Note: the PDK is modified. The flow below ran on IHP SG13G2 with a modified .lib file, in which the cells' delays, pin capacitances and power were randomly rescaled. The results are therefore not those of the original IHP SG13G2. The other PDK files (.lef, .gds, wire RC) are unchanged.

**src/rtl/data_mem_arbiter_if.sv**
```systemverilog
// Bus bundle between the CPU/debug requesters, the data memory and data_mem_arbiter.
// slave: the arbiter's view; master: the requester/memory side.
interface data_mem_arbiter_if;
  logic        cpu_req;
  logic        cpu_we;
  logic [31:0] cpu_a;
  logic [31:0] cpu_wd;
  logic        dbg_req;
  logic        dbg_we;
  logic [31:0] dbg_a;
  logic [31:0] dbg_wd;
  logic        cpu_gnt;
  logic        dbg_gnt;
  logic        cpu_done;
  logic        dbg_done;
  logic [31:0] rdata;
  logic        err;
  logic [31:0] mem_a;
  logic [31:0] mem_wd;
  logic        mem_we;
  logic [31:0] mem_rd;

  modport slave (
    input  cpu_req, cpu_we, cpu_a, cpu_wd,
    input  dbg_req, dbg_we, dbg_a, dbg_wd,
    input  mem_rd,
    output cpu_gnt, dbg_gnt, cpu_done, dbg_done, rdata, err,
    output mem_a, mem_wd, mem_we
  );

  modport master (
    output cpu_req, cpu_we, cpu_a, cpu_wd,
    output dbg_req, dbg_we, dbg_a, dbg_wd,
    output mem_rd,
    input  cpu_gnt, dbg_gnt, cpu_done, dbg_done, rdata, err,
    input  mem_a, mem_wd, mem_we
  );
endinterface

```
**src/rtl/data_mem_arbiter.sv**
```systemverilog
// Two-port (CPU/debug) round-robin arbiter in front of a single-cycle data memory.
// Optional ARB_RANGE_CHECK_EN adds an out-of-range word check against MEM_WORDS.
module data_mem_arbiter #(
  parameter int MEM_WORDS = 10
) (
  input  logic                clk,
  input  logic                rst_n,
  data_mem_arbiter_if.slave   bus
);

  typedef enum logic [1:0] {
    IDLE   = 2'd0,
    ACCESS = 2'd1,
    RESP   = 2'd2
  } state_t;

  state_t      state_reg, state_next;
  logic        last_dbg_reg;
  logic        win_dbg_reg;
  logic        we_reg;
  logic [31:0] a_reg;
  logic [31:0] wd_reg;
  logic [31:0] rdata_reg;
  logic        err_reg;
  logic        any_req;
  logic        sel_dbg;
  logic        oor;

  assign any_req = bus.cpu_req | bus.dbg_req;
  // On a tie the port that was not served last wins.
  assign sel_dbg = bus.dbg_req & (~bus.cpu_req | ~last_dbg_reg);

`ifdef ARB_RANGE_CHECK_EN
  assign oor = ({2'b00, a_reg[31:2]} >= 32'(MEM_WORDS));
`else
  logic unused_cfg;
  assign unused_cfg = (MEM_WORDS > 0);
  assign oor        = 1'b0;
`endif

  always_ff @(posedge clk or negedge rst_n) begin
    if (!rst_n) begin
      state_reg <= IDLE;
    end else begin
      state_reg <= state_next;
    end
  end

  always_comb begin
    state_next = state_reg;
    case (state_reg)
      IDLE:    if (any_req) state_next = ACCESS;
      ACCESS:  state_next = RESP;
      RESP:    state_next = IDLE;
      default: state_next = IDLE;
    endcase
  end

  // Request latch at grant and response capture at the end of ACCESS.
  always_ff @(posedge clk or negedge rst_n) begin
    if (!rst_n) begin
      last_dbg_reg <= 1'b1;
      win_dbg_reg  <= 1'b0;
      we_reg       <= 1'b0;
      a_reg        <= '0;
      wd_reg       <= '0;
      rdata_reg    <= '0;
      err_reg      <= 1'b0;
    end else begin
      if (state_reg == IDLE && any_req) begin
        win_dbg_reg  <= sel_dbg;
        last_dbg_reg <= sel_dbg;
        we_reg       <= sel_dbg ? bus.dbg_we : bus.cpu_we;
        a_reg        <= sel_dbg ? bus.dbg_a  : bus.cpu_a;
        wd_reg       <= sel_dbg ? bus.dbg_wd : bus.cpu_wd;
      end
      if (state_reg == ACCESS) begin
        rdata_reg <= (we_reg | oor) ? 32'h0 : bus.mem_rd;
        err_reg   <= oor;
      end
    end
  end

  always_comb begin
    bus.cpu_gnt  = 1'b0;
    bus.dbg_gnt  = 1'b0;
    bus.cpu_done = 1'b0;
    bus.dbg_done = 1'b0;
    bus.mem_we   = 1'b0;
    case (state_reg)
      ACCESS: begin
        bus.cpu_gnt = ~win_dbg_reg;
        bus.dbg_gnt = win_dbg_reg;
        bus.mem_we  = we_reg & ~oor;
      end
      RESP: begin
        bus.cpu_done = ~win_dbg_reg;
        bus.dbg_done = win_dbg_reg;
      end
      default: ;
    endcase
  end

  // The latched address/data only change at a grant, so they hold between accesses.
  assign bus.mem_a  = a_reg;
  assign bus.mem_wd = wd_reg;
  assign bus.rdata  = rdata_reg;
  assign bus.err    = err_reg;

endmodule

```
**src/flat_wrapper.sv**
```systemverilog
// flat-port wrapper written by rule: the top's interface ports become plain ports
module data_mem_arbiter_flat 
#(
  parameter int MEM_WORDS = 10
)
  (clk, rst_n, bus_cpu_req, bus_cpu_we, bus_cpu_a, bus_cpu_wd, bus_dbg_req, bus_dbg_we, bus_dbg_a, bus_dbg_wd, bus_mem_rd, bus_cpu_gnt, bus_dbg_gnt, bus_cpu_done, bus_dbg_done, bus_rdata, bus_err, bus_mem_a, bus_mem_wd, bus_mem_we);
  data_mem_arbiter_if bus_i ();
  input  logic clk;
  input  logic rst_n;
  input wire logic [$bits(bus_i.cpu_req)-1:0] bus_cpu_req;
  input wire logic [$bits(bus_i.cpu_we)-1:0] bus_cpu_we;
  input wire logic [$bits(bus_i.cpu_a)-1:0] bus_cpu_a;
  input wire logic [$bits(bus_i.cpu_wd)-1:0] bus_cpu_wd;
  input wire logic [$bits(bus_i.dbg_req)-1:0] bus_dbg_req;
  input wire logic [$bits(bus_i.dbg_we)-1:0] bus_dbg_we;
  input wire logic [$bits(bus_i.dbg_a)-1:0] bus_dbg_a;
  input wire logic [$bits(bus_i.dbg_wd)-1:0] bus_dbg_wd;
  input wire logic [$bits(bus_i.mem_rd)-1:0] bus_mem_rd;
  output wire logic [$bits(bus_i.cpu_gnt)-1:0] bus_cpu_gnt;
  output wire logic [$bits(bus_i.dbg_gnt)-1:0] bus_dbg_gnt;
  output wire logic [$bits(bus_i.cpu_done)-1:0] bus_cpu_done;
  output wire logic [$bits(bus_i.dbg_done)-1:0] bus_dbg_done;
  output wire logic [$bits(bus_i.rdata)-1:0] bus_rdata;
  output wire logic [$bits(bus_i.err)-1:0] bus_err;
  output wire logic [$bits(bus_i.mem_a)-1:0] bus_mem_a;
  output wire logic [$bits(bus_i.mem_wd)-1:0] bus_mem_wd;
  output wire logic [$bits(bus_i.mem_we)-1:0] bus_mem_we;
  assign bus_i.cpu_req = bus_cpu_req;
  assign bus_i.cpu_we = bus_cpu_we;
  assign bus_i.cpu_a = bus_cpu_a;
  assign bus_i.cpu_wd = bus_cpu_wd;
  assign bus_i.dbg_req = bus_dbg_req;
  assign bus_i.dbg_we = bus_dbg_we;
  assign bus_i.dbg_a = bus_dbg_a;
  assign bus_i.dbg_wd = bus_dbg_wd;
  assign bus_i.mem_rd = bus_mem_rd;
  assign bus_cpu_gnt = bus_i.cpu_gnt;
  assign bus_dbg_gnt = bus_i.dbg_gnt;
  assign bus_cpu_done = bus_i.cpu_done;
  assign bus_dbg_done = bus_i.dbg_done;
  assign bus_rdata = bus_i.rdata;
  assign bus_err = bus_i.err;
  assign bus_mem_a = bus_i.mem_a;
  assign bus_mem_wd = bus_i.mem_wd;
  assign bus_mem_we = bus_i.mem_we;
  data_mem_arbiter #(.MEM_WORDS(MEM_WORDS)) u_core (.clk(clk), .rst_n(rst_n), .bus(bus_i));
endmodule
```
**config.mk**
```make
export PLATFORM = ihp-sg13g2
export DESIGN_NAME = data_mem_arbiter_flat
export DESIGN_NICKNAME = d
export VERILOG_FILES = /design/src/rtl/data_mem_arbiter_if.sv /design/src/rtl/data_mem_arbiter.sv /design/src/flat_wrapper.sv
export SDC_FILE = /design/constraint.sdc
export NUM_CORES = 1
export LEC_CHECK = 0
export BUFFER_PORTS_ARGS = -buffer_cell sg13g2_buf_2
export CAP_MARGIN = 30
export CORE_MARGIN = 35
export CORE_UTILIZATION = 49
export DETAILED_ROUTE_END_ITERATION = 10
export LIB_FILES = /design/modified/sg13g2_stdcell_typ_1p20V_25C.lib
export PLACE_DENSITY_LB_ADDON = 0.2
export SLEW_MARGIN = 20
export SYNTH_ARGS = -nofsm -noshare
export SYNTH_HDL_FRONTEND = slang
export SYNTH_SLANG_ARGS = --single-unit
```
**constraint.sdc**
```tcl
create_clock -name clk -period 1.2 [get_ports clk]
set_input_delay 0.24 -clock clk [delete_from_list [all_inputs] [get_ports clk]]
set_output_delay 0.24 -clock clk [all_outputs]
set_load 0.05 [all_outputs]
```
**ihp-sg13g2_excerpts/config.mk**
```make
# Some lines of ihp-sg13g2/config.mk
# A value set with ?= is a default, which the design's own settings replace.
export DONT_USE_CELLS += \
sg13g2_lgcp_1 \
sg13g2_sighold \
sg13g2_slgcp_1 \
sg13g2_dfrbp_2
export IO_PLACER_V ?= Metal2
export IO_PLACER_H ?= Metal3
export CORE_MARGIN ?= 17.5
export PLACE_DENSITY ?= 0.65
export MIN_ROUTING_LAYER    ?= Metal2
export MAX_ROUTING_LAYER    ?= Metal5
```
**ihp-sg13g2_excerpts/tech.lef**
```lef
# Some lines of ihp-sg13g2/lef/sg13g2_tech.lef
LAYER Metal1
  TYPE ROUTING ;
  DIRECTION HORIZONTAL ;
  PITCH 0.42 ;
  WIDTH 0.16 ;
END Metal1
LAYER Metal2
  TYPE ROUTING ;
  DIRECTION VERTICAL ;
  PITCH 0.48 ;
  WIDTH 0.20 ;
END Metal2
LAYER Metal3
  TYPE ROUTING ;
  DIRECTION HORIZONTAL ;
  PITCH 0.42 ;
  WIDTH 0.20 ;
END Metal3
LAYER Metal4
  TYPE ROUTING ;
  DIRECTION VERTICAL ;
  PITCH 0.48 ;
  WIDTH 0.20 ;
END Metal4
LAYER Metal5
  TYPE ROUTING ;
  DIRECTION HORIZONTAL ;
  PITCH 0.42 ;
  WIDTH 0.20 ;
END Metal5
# Some lines of ihp-sg13g2/lef/sg13g2_stdcell.lef
SITE CoreSite
  CLASS CORE ;
  SIZE 0.48 BY 3.78 ;
END CoreSite
```
**ihp-sg13g2_excerpts/setRC.tcl**
```tcl
# Some lines of ihp-sg13g2/setRC.tcl
# Resistance in kohm and capacitance in pF, per um of wire. Final timing uses extracted values instead.
set_layer_rc -layer Metal2 -resistance 2.53519E-03 -capacitance 1.69121E-04
set_layer_rc -layer Metal3 -resistance 1.54329E-03 -capacitance 1.82832E-04
set_layer_rc -layer Metal4 -resistance 6.31424E-04 -capacitance 1.66454E-04
set_layer_rc -layer Metal5 -resistance 6.84051E-04 -capacitance 8.57431E-05
set_wire_rc -signal -resistance 2.07259E-03 -capacitance 1.73072E-04
set_wire_rc -clock -resistance 2.48603E-03 -capacitance 1.44812E-04
```
**ihp-sg13g2_excerpts/modified/cells.lib**
```liberty
/* Modified .lib (not the original IHP SG13G2 values) */
/* An excerpt, not the whole library; the values are the modified ones that the flow read. It holds,
   for a selection of cell families, the type with the most total area after synthesis (run 1). It
   also covers part of the worst setup path after layout (run 1). Some of that path's arcs have
   their delay table, with only the index points near the path's slews and loads. Further tables are
   examples, with their first few index points only. Other cells, attributes and tables are omitted.
   */
/* /design/modified/sg13g2_stdcell_typ_1p20V_25C.lib (modified) */
library (sg13g2_stdcell_typ_1p20V_25C) {
  delay_model : table_lookup;
  capacitive_load_unit (1,pf);
  leakage_power_unit : "1pW";
  time_unit : "1ns";
  voltage_unit : "1V";
  nom_voltage : 1.2;
  power_lut_template (POWER_7x7ds1) {
    variable_1 : input_transition_time;
    variable_2 : total_output_net_capacitance;
  }
  lu_table_template (TIMING_DELAY_7x7ds1) {
    variable_1 : input_net_transition;
    variable_2 : total_output_net_capacitance;
  }
  power_lut_template (passive_POWER_7x1ds1) {
    variable_1 : input_transition_time;
  }
  cell (sg13g2_and2_1) {
    area : 9.072;
    cell_leakage_power : 158.251;
    pin (X) {
      direction : "output";
      function : "(A*B)";
      timing () {
        related_pin : "B";
        timing_sense : positive_unate;
        timing_type : combinational;
        cell_rise (TIMING_DELAY_7x7ds1) {
          index_1 ("0.0186, 0.0966, 0.174");
          index_2 ("0.001, 0.0234");
          values ( \
            "0.0829113, 0.163457", \
            "0.119085, 0.200554", \
            "0.143746, 0.226617" \
          );
        }
      }
    }
    pin (A) {
      direction : "input";
      capacitance : 0.00246628;
    }
    pin (B) {
      direction : "input";
      capacitance : 0.00246004;
    }
  }
  cell (sg13g2_buf_16) {
    area : 45.36;
    cell_leakage_power : 2646.09;
    pin (X) {
      direction : "output";
      function : "A";
    }
    pin (A) {
      direction : "input";
      capacitance : 0.0115939;
    }
  }
  cell (sg13g2_buf_4) {
    area : 14.5152;
    pin (X) {
      direction : "output";
      function : "A";
      timing () {
        related_pin : "A";
        timing_sense : positive_unate;
        timing_type : combinational;
        cell_rise (TIMING_DELAY_7x7ds1) {
          index_1 ("0.0186, 0.0966");
          index_2 ("0.001, 0.0936");
          values ( \
            "0.0701541, 0.145007", \
            "0.111436, 0.18746" \
          );
        }
      }
    }
    pin (A) {
      direction : "input";
      capacitance : 0.00251746;
    }
  }
  cell (sg13g2_dfrbpq_1) {
    area : 48.9888;
    cell_leakage_power : 1077.19;
    pin (Q) {
      direction : "output";
      function : "IQ";
    }
    pin (CLK) {
      direction : "input";
      capacitance : 0.00196647;
      internal_power () {
        rise_power (passive_POWER_7x1ds1) {
          index_1 ("0.0186, 0.0966, 0.174");
          values ( \
            "0.0167911, 0.016204, 0.0162441" \
          );
        }
      }
    }
    pin (D) {
      direction : "input";
      capacitance : 0.00100793;
    }
    pin (RESET_B) {
      direction : "input";
      capacitance : 0.00361153;
    }
    ff (IQ,IQN) {
      clear : "RESET_B'";
      clocked_on : "CLK";
      next_state : "D";
    }
  }
  cell (sg13g2_dfrbpq_2) {
    area : 50.8032;
    pin (Q) {
      direction : "output";
      function : "IQ";
      timing () {
        related_pin : "CLK";
        timing_sense : non_unate;
        timing_type : rising_edge;
        cell_rise (TIMING_DELAY_7x7ds1) {
          index_1 ("0.0186, 0.0966, 0.174");
          index_2 ("0.001, 0.0468");
          values ( \
            "0.194276, 0.277524", \
            "0.237832, 0.321071", \
            "0.267629, 0.350849" \
          );
        }
      }
    }
    pin (CLK) {
      direction : "input";
      capacitance : 0.00197313;
    }
    pin (D) {
      direction : "input";
      capacitance : 0.00101053;
    }
    pin (RESET_B) {
      direction : "input";
      capacitance : 0.00364281;
    }
    ff (IQ,IQN) {
      clear : "RESET_B'";
      clocked_on : "CLK";
      next_state : "D";
    }
  }
  cell (sg13g2_inv_1) {
    area : 5.4432;
    cell_leakage_power : 73.7137;
    pin (Y) {
      direction : "output";
      function : "!(A)";
      timing () {
        related_pin : "A";
        timing_sense : negative_unate;
        timing_type : combinational;
        cell_rise (TIMING_DELAY_7x7ds1) {
          index_1 ("0.0186, 0.0966, 0.174");
          index_2 ("0.001, 0.0234");
          values ( \
            "0.0273511, 0.112913", \
            "0.0529784, 0.169414", \
            "0.0657809, 0.21417" \
          );
        }
      }
    }
    pin (A) {
      direction : "input";
      capacitance : 0.0025807;
    }
  }
  cell (sg13g2_nand4_1) {
    area : 10.8864;
    cell_leakage_power : 120.875;
    pin (Y) {
      direction : "output";
      function : "!(A*B*C*D)";
      timing () {
        related_pin : "A";
        timing_sense : negative_unate;
        timing_type : combinational;
        cell_rise (TIMING_DELAY_7x7ds1) {
          index_1 ("0.0186, 0.0966, 0.174");
          index_2 ("0.001, 0.0234, 0.039");
          values ( \
            "0.0272544, 0.0907524, 0.133989", \
            "0.0525253, 0.133998, 0.17854", \
            "0.0650716, 0.168484, 0.217994" \
          );
        }
      }
      internal_power () {
        related_pin : "D";
        rise_power (POWER_7x7ds1) {
          index_1 ("0.0186, 0.0966");
          index_2 ("0.001, 0.0234, 0.039");
          values ( \
            "0.00390295, 0.00384026, 0.00383579", \
            "0.00356483, 0.00370114, 0.00361586" \
          );
        }
      }
    }
    pin (A) {
      direction : "input";
      capacitance : 0.00284232;
    }
    pin (B) {
      direction : "input";
      capacitance : 0.00298024;
    }
    pin (C) {
      direction : "input";
      capacitance : 0.00299878;
    }
    pin (D) {
      direction : "input";
      capacitance : 0.00296935;
    }
  }
  cell (sg13g2_nor2_1) {
    area : 7.2576;
    cell_leakage_power : 155.896;
    pin (Y) {
      direction : "output";
      function : "!(A+B)";
    }
    pin (A) {
      direction : "input";
      capacitance : 0.00285824;
    }
    pin (B) {
      direction : "input";
      capacitance : 0.00274392;
    }
  }
  cell (sg13g2_nor2b_2) {
    area : 12.7008;
    pin (Y) {
      direction : "output";
      function : "!(A+!B_N)";
      timing () {
        related_pin : "B_N";
        timing_sense : positive_unate;
        timing_type : combinational;
        cell_rise (TIMING_DELAY_7x7ds1) {
          index_1 ("0.0186, 0.0966, 0.174");
          index_2 ("0.001, 0.0468, 0.078");
          values ( \
            "0.107624, 0.293155, 0.416179", \
            "0.15972, 0.345414, 0.468828", \
            "0.194307, 0.381087, 0.504453" \
          );
        }
      }
    }
    pin (A) {
      direction : "input";
      capacitance : 0.00533135;
    }
    pin (B_N) {
      direction : "input";
      capacitance : 0.00251964;
    }
  }
  cell (sg13g2_o21ai_1) {
    area : 9.072;
    cell_leakage_power : 132.972;
    pin (Y) {
      direction : "output";
      function : "!((A1+A2)*B1)";
      timing () {
        related_pin : "A1";
        timing_sense : negative_unate;
        timing_type : combinational;
        cell_rise (TIMING_DELAY_7x7ds1) {
          index_1 ("0.0186, 0.0966");
          index_2 ("0.001, 0.0234, 0.039");
          values ( \
            "0.0661731, 0.221391, 0.327674", \
            "0.0943948, 0.253472, 0.360035" \
          );
        }
      }
      internal_power () {
        related_pin : "B1";
        rise_power (POWER_7x7ds1) {
          index_1 ("0.0186, 0.0966");
          index_2 ("0.001, 0.0234, 0.039");
          values ( \
            "0.00258921, 0.00337439, 0.00336273", \
            "0.00235473, 0.00301353, 0.00307311" \
          );
        }
      }
    }
    pin (A1) {
      direction : "input";
      capacitance : 0.00266352;
    }
    pin (A2) {
      direction : "input";
      capacitance : 0.00263907;
    }
    pin (B1) {
      direction : "input";
      capacitance : 0.00253561;
    }
  }
  cell (sg13g2_or2_1) {
    area : 9.072;
    cell_leakage_power : 126.385;
    pin (X) {
      direction : "output";
      function : "(A+B)";
      timing () {
        related_pin : "A";
        timing_sense : positive_unate;
        timing_type : combinational;
        cell_rise (TIMING_DELAY_7x7ds1) {
          index_1 ("0.0186, 0.0966, 0.174");
          index_2 ("0.001, 0.0234, 0.039");
          values ( \
            "0.0682037, 0.148033, 0.200587", \
            "0.113172, 0.193634, 0.246252", \
            "0.142171, 0.223685, 0.276254" \
          );
        }
      }
    }
    pin (A) {
      direction : "input";
      capacitance : 0.00232062;
    }
    pin (B) {
      direction : "input";
      capacitance : 0.00215929;
    }
  }
  cell (sg13g2_tielo) {
    area : 7.2576;
    cell_leakage_power : 69.9961;
    pin (L_LO) {
      direction : "output";
      function : "0";
    }
  }
}
```
Results with the modified .lib:
== Use of the excerpt's cells after synthesis (run 1) ==
{| class="wikitable"
|+ Instances and area
! library cell !! number !! area of all instances (um2)
|-
| dfrbpq_1 || 101 || 4947.9
|-
| nand4_1 || 130 || 1415.2
|-
| o21ai_1 || 99 || 898.1
|-
| buf_16 || 7 || 317.5
|-
| buf_4 || 15 || 217.7
|-
| and2_1 || 3 || 27.2
|-
| nor2_1 || 3 || 21.8
|-
| inv_1 || 3 || 16.3
|-
| or2_1 || 1 || 9.1
|-
| tielo || 1 || 7.3
|-
| types not in the excerpt (10) || 188 || 1792.6
|-
| all cells || 551 || 9670.8
|}

== Slew, load and delay along the final worst setup path (run 1) ==
Extracted parasitics: loads include the wires, and delays are computed at the effective capacitance, not at the whole load.

* Kind: flip-flop to output port
* Clock arrival at the launching flip-flop: 0.2430 ns

{| class="wikitable"
|+ Arcs
! library cell !! arc !! edges !! input wire delay (ns) !! input slew (ns) !! fanout !! load capacitance (pF) !! arc delay (ns)
|-
| dfrbpq_2 || CLK -> Q || rise -> rise || 0.0000 || 0.0248 || 4 || 0.0164 || 0.2256
|-
| nor2b_2 || B_N -> Y || rise -> rise || 0.0002 || 0.0536 || 2 || 0.0073 || 0.1565
|-
| and2_1 || B -> X || rise -> rise || 0.0001 || 0.0798 || 1 || 0.0074 || 0.1346
|-
| buf_4 || A -> X || rise -> rise || 0.0001 || 0.0516 || 1 || 0.0670 || 0.1395
|}

* Arrival: 0.9024 ns
* Required time: 0.9600 ns
* Setup slack: 0.0576 ns

Results with the modified .lib:
==> reports/results.tsv, run 1 <==
stage	metric	value	unit
cells_and_area	synthesis-to-layout area growth	33.9	%
clock_tree	CTS Hold Bufs	0	
power_and_ir_drop	pwr dens	1650	nW/um^2
floorplan	die height	210	um
detailed_routing	Metal3 routed WL	13.9	mm
setup_path	max incr delay on CP	0.23	ns
flow_run	Max-Cap Viols	0	
setup_path	RR Startpoint	u_core.state_reg[0]	
synth	syn_area_per_cell	17.6	um^2
cells_and_area	final net count	1071	
cells_and_area	Fillers	983	
synth	Simple-Gate Fraction of Synth Area	27.6	%
sta	Slew headroom	92.5	%
power_and_ir_drop	Tot Pwr	21.4	mW
sta	final period demand of the worst path	1.14	ns
setup_path	Reg2Reg Depth	5	
clock_tree	Clock Latency Late Sink	0.25	ns
cells_and_area	share of cells above drive strength 1	36.4	%
sta	Clock Skew	0.00420	ns
placed_design	IO Port Bufs	266	
run_status	status	finished with violations	
sta	worst slew pin tran	0.187	ns
hold_path	Hold Path End	u_core.bus.rdata[25]	
detailed_routing	Metal4 routed WL	1.15	mm
floorplan	total core area	19100	um^2
detailed_routing	via count	5753	
power_and_ir_drop	Sw Share	29.4	%
detailed_routing	drt via density	6.29	
detailed_routing	Pre-antenna DRT Iters	5	
power_and_ir_drop	leak pwr	684	nW
floorplan	Rows	36	
synth	largest family of logic cells by synthesized area	simple AND/OR/NAND/NOR gates	
detailed_routing	wire length per cell	34.9	um
clock_tree	Worst-path clk slew	0.02	ns
setup_path	worst path bufs/invs	1	
hold_path	Hold Crit Depth	3	
setup_path	Top Family by Delay on Critical Path	simple AND/OR/NAND/NOR gates	
cells_and_area	# diodes	0	
synth	synth warn	1	
detailed_routing	DRT antenna net count	0	
grt	Congestion Overflow GR	0	
hold_path	hold crit path type	in2reg	
grt	first-pass GRT wire length	45.0	mm
placed_design	RD Place Congestion	0.618	
synth	Cells after Synth	551	
clock_tree	total clock sinks	101	
synth	post-synthesis compound-gate area fraction	9.29	%
setup_path	Crit Path Max Fanout	4	
detailed_routing	Routed WL	31.9	mm
cells_and_area	leading cell type in the layout, fill and taps excluded	buf_2	
grt	largest net degree at the start of global routing	17	
synth	XOR/XNOR Fraction of Synth Area	0	%
setup_path	Worst EP required	0.96	ns
setup_path	worst-path cell chain	nor2b_2, and2_1, buf_4	
power_and_ir_drop	Pint	15.1	mW
clock_tree	CTS buffer count	17	
sta	setup violators final	0	
synth	sequential share of the synthesized area	51.2	%
sta	Max Fclk	875	MHz
floorplan	Die Width	210	um
setup_path	r2r endpoint	u_core.bus.mem_wd[20]	
power_and_ir_drop	combinational power share	36.3	%
synth	net count after synthesis	717	
sta	max-slew violations	0	
power_and_ir_drop	Seq pwr share	50.0	%
synth	multiplexer area fraction after synthesis	0	%
sta	max-fanout violation count	1	
sta	final hold vios	0	
placed_design	DP Wirelength	26.9	mm
power_and_ir_drop	VDD IR-drop max	40.8	mV
sta	Hold Slack	0.167	ns
floorplan	DIE AREA	44300	um^2
floorplan	Initial Util	50.7	%
cells_and_area	most frequent cells in the layout	302 x buf_2, 130 x nand4_1, 112 x buf_1, 100 x dfrbpq_1, 99 x o21ai_1	
power_and_ir_drop	switching pwr	6.28	mW
run_status	failing checks	fanout limit	
hold_path	Hold Startpoint	bus_mem_rd[25]	
power_and_ir_drop	clock power share	13.7	%
setup_path	CP startpoint kind	flip-flop	
setup_path	critical path type	reg2out	
clock_tree	clk buf depth	2	
detailed_routing	DRT Metal2 WL	16.8	mm
detailed_routing	1st-iter DRT viols	453	
grt	GRT Total Usage	9.16	%
setup_path	Crit. End Element	output pin	
clock_tree	CTS Root Cell	buf_8	
clock_tree	CTS tree	done	
synth	distinct cell type count after synthesis	20	
floorplan	n_taps	0	
setup_path	CP max stage cell	dfrbpq_2	
detailed_routing	Residual DRC	0	
synth	#FFs+latches synth	101	
sta	fin crit share	95.2	%
clock_tree	H-tree levels	4	
setup_path	data arrival time of the worst path	0.90	ns
grt	vias in the first global route	5737	
setup_path	CP Depth	3	
grt	initial antenna violation count	0	
setup_path	r2r setup slk	0.10	ns
synth	Mapped Area	9670	um^2
floorplan	Top Ports	268	
-- worst min-delay path, cell delays in order --
cell and delay (ns):
buf_2 0.06, nand2b_1 0.03, o21ai_1 0.04
-- synthesized netlist by cell type, drive strengths merged --
cell type / count / area (um^2)
buf: 73 / 1130
nand3: 67 / 608
nand2b: 34 / 314
nor2b: 1 / 9.07
dfrbpq: 101 / 4950
nor2: 5 / 43.5
tielo: 1 / 7.26
nand2: 33 / 243
and2: 3 / 27.2
nand4: 130 / 1420
or2: 1 / 9.07
o21ai: 99 / 898
inv: 3 / 16.3
-- worst max-delay path by stage --
stage,from,end
final,u_core.state_reg[1],bus_cpu_done
after global routing,u_core.state_reg[1],bus_cpu_done
after detailed placement,u_core.state_reg[0],u_core.bus.mem_a[24]
after global placement,bus_cpu_req,u_core.last_dbg_reg
after floorplan,u_core.state_reg[1],bus_cpu_gnt
after CTS,u_core.state_reg[1],bus_cpu_done
-- cell type report --
cell class | instances | area [um^2] | area share [%]
Sequential cell | 101 | 4950 | 38.2
Multi-Input combinational cell | 373 | 3580 | 27.7
Timing Repair Buffer | 408 | 3540 | 27.4
Clock buffer | 28 | 849 | 6.56
Inverter | 3 | 16.3 | 0.126
Tie cell | 1 | 7.26 | 0.0560
-- what timing repair did --
action                                  CTS  global route
resized for setup                         2            13
endpoints found under the setup margin    5            27
setup buffers                             2             0
-- metrics by stage --
| stage | setup TNS, ns | setup WS, ns | instances | cell area [um^2] | util (%) |
|---|---|---|---|---|---|
| finish | 0 | 0.0576 | 914 | 12900 | 67.9 |
| detailed placement | 0 | 0.0443 | 884 | 12000 | 63.0 |
| global placement | 0 | 0.135 | 883 | 12000 | 63.0 |
| CTS | 0 | 0.00622 | 914 | 12900 | 67.6 |
| floorplan | -0.0480 | -0.0240 | 551 | 9670 | - |
| global route | -0.0150 | -0.0150 | 914 | 12900 | 67.9 |
-- routing by layer --
layer   share of wire (%)  track usage, %
Metal2                 53            23.1
Metal3                 44            14.3
Metal4                3.6           0.116
Metal5              0.050               0
-- power groups by stage --
stage	Combinational [mW]	Clock (mW)	Sequential, mW
after floorplan	3.70	0	13.0
after global placement	7.53	0	10.7
after detailed placement	7.66	0	10.7
after CTS	7.71	2.96	10.7
after global routing	8.30	3.06	10.8
final	7.76	2.92	10.7
-- cell families after synthesis --
| logic type | after synthesis |
|---|---|
| simple gates | 274 |
| compound gates | 99 |
| flops | 101 |
| buf+inv | 76 |
| other cells | 1 |
(Power assumes the default switching activity.)
==> inputs of run 2 (changes only) <==
--- a/config.mk
+++ b/config.mk
@@ -12,6 +12,7 @@
 export DETAILED_ROUTE_END_ITERATION = 10
 export LIB_FILES = /design/modified/sg13g2_stdcell_typ_1p20V_25C.lib
 export PLACE_DENSITY_LB_ADDON = 0.2
+export RECOVER_POWER = 25
 export SLEW_MARGIN = 20
 export SYNTH_ARGS = -nofsm -noshare
 export SYNTH_HDL_FRONTEND = slang
Results with the modified .lib:
==> run 2 against run 1 <==
Against the previous run:
- the run still ends with fanout limit unresolved
- die area unchanged
- hold slack about the same
- non-clock buffer count unchanged
- largest power group unchanged
- flip-flop and latch count stayed put
- setup slack is essentially flat
- clock skew is essentially flat
- routed wire length hardly changed
- maximum frequency about the same
- via count fell by 0.14%
- utilization is essentially flat
==> reports/results.tsv, run 2 (synthesized netlist as in run 1, its figures left out) <==
stage	metric	value	unit
grt	initial antenna violation count	0	
placed_design	IO Port Bufs	266	
detailed_routing	Metal4 routed WL	1.06	mm
clock_tree	CTS buffer count	17	
hold_path	hold crit path type	in2reg	
floorplan	n_taps	0	
sta	worst slew pin tran	0.188	ns
detailed_routing	via count	5745	
detailed_routing	drt via density	6.29	
clock_tree	clk buf depth	2	
sta	max-slew violations	0	
clock_tree	total clock sinks	101	
grt	largest net degree at the start of global routing	17	
cells_and_area	synthesis-to-layout area growth	33.9	%
placed_design	cell count after placement	884	
sta	Slew headroom	92.5	%
run_status	failing checks	fanout limit	
clock_tree	Clock Latency Late Sink	0.25	ns
sta	max-fanout violation count	1	
clock_tree	CTS tree	done	
setup_path	Worst EP required	0.96	ns
placed_design	RD Place Congestion	0.618	
cells_and_area	leading cell type in the layout, fill and taps excluded	buf_2	
grt	GRT Total Usage	9.16	%
detailed_routing	Pre-antenna DRT Iters	5	
setup_path	data arrival time of the worst path	0.90	ns
setup_path	Crit Path Max Fanout	4	
clock_tree	Worst-path clk slew	0.02	ns
hold_path	Hold Crit Depth	3	
grt	Congestion Overflow GR	0	
sta	final hold vios	0	
placed_design	DP Worst Slack	0.0443	ns
placed_design	DP Wirelength	26.9	mm
power_and_ir_drop	Tot Pwr	21.4	mW
sta	final period demand of the worst path	1.14	ns
cells_and_area	cell area after layout	12900	um^2
sta	Clock Skew	0.00419	ns
flow_run	Max-Cap Viols	0	
detailed_routing	1st-iter DRT viols	449	
setup_path	critical path type	reg2out	
floorplan	Top Ports	268	
cells_and_area	final core occ	67.9	%
sta	Max Fclk	875	MHz
run_status	status	finished with violations	
cells_and_area	fin cells	914	
power_and_ir_drop	leak pwr	684	nW
setup_path	CP startpoint kind	flip-flop	
cells_and_area	share of cells above drive strength 1	36.2	%
sta	Hold Slack	0.167	ns
detailed_routing	Residual DRC	0	
power_and_ir_drop	pwr dens	1650	nW/um^2
floorplan	Die Width	210	um
floorplan	Initial Util	50.7	%
sta	post-route setup slack	0.0576	ns
sta	Post-Route Setup TNS	0	ns
clock_tree	CTS Root Cell	buf_8	
placed_design	DP Area	12000	um^2
sta	setup violators final	0	
detailed_routing	Routed WL	31.9	mm
detailed_routing	DRT antenna net count	0	
cells_and_area	most frequent cells in the layout	300 x buf_2, 130 x nand4_1, 114 x buf_1, 100 x dfrbpq_1, 99 x o21ai_1	
floorplan	die height	210	um
floorplan	DIE AREA	44300	um^2
floorplan	Rows	36	
grt	vias in the first global route	5737	
clock_tree	H-tree levels	4	
sta	fin crit share	95.2	%
grt	first-pass GRT wire length	45.0	mm
cells_and_area	final net count	1071	
detailed_routing	wire length per cell	34.9	um
setup_path	Crit. End Element	output pin	
detailed_routing	DRT Metal2 WL	16.9	mm
floorplan	total core area	19100	um^2
setup_path	Reg2Reg Depth	5	
cells_and_area	# diodes	0	
detailed_routing	Metal3 routed WL	13.9	mm
power_and_ir_drop	VDD IR-drop max	40.8	mV
[run 2: layout make-up]
cell class                      count  area (um^2)
Fill cell                         983         6130
Sequential cell                   101         4950
Multi-Input combinational cell    373         3580
Timing Repair Buffer              408         3540
Clock buffer                       28          849
Inverter                            3         16.3
Tie cell                            1         7.26
[run 2: repair_timing]
item / in CTS / in global routing
resized for setup: 2 / 13
hold buffers: 0 / 0
setup endpoints to repair: 5 / 27
setup buffers: 2 / 0
[run 2: final timing paths]
kind	from	to	slack, ns
setup / recovery	u_core.state_reg[1]	bus_cpu_done	0.06
hold / removal	bus_mem_rd[25]	u_core.bus.rdata[25]	0.17
setup reg to reg	u_core.state_reg[0]	u_core.bus.mem_wd[20]	0.10
hold reg to reg	u_core.bus.rdata[22]	u_core.bus.rdata[22]	0.30
max in group asynchronous	rst_n	u_core.bus.mem_a[9]	0.43
min in group asynchronous	rst_n	u_core.bus.mem_a[29]	0.43
[run 2: worst max-delay path: stages (launching register included)]
cell and delay [ns]:
dfrbpq_2 0.23, nor2b_2 0.16, and2_1 0.13, buf_4 0.14
[run 2: report_power, final]
group | total, mW | switching, mW | internal [mW]
logic | 7.76 | 5.00 | 2.75
registers | 10.7 | 0.481 | 10.2
clock network | 2.92 | 0.793 | 2.13
total | 21.4 | 6.28 | 15.1
[run 2: per-layer routing]
metal	vias up	global-route usage (%)	share of wire, %
Metal5	-	0	0.016
Metal4	4	0.116	3.3
Metal3	200	14.3	44
Metal2	2698	23.1	53
Metal1	2843	-	-
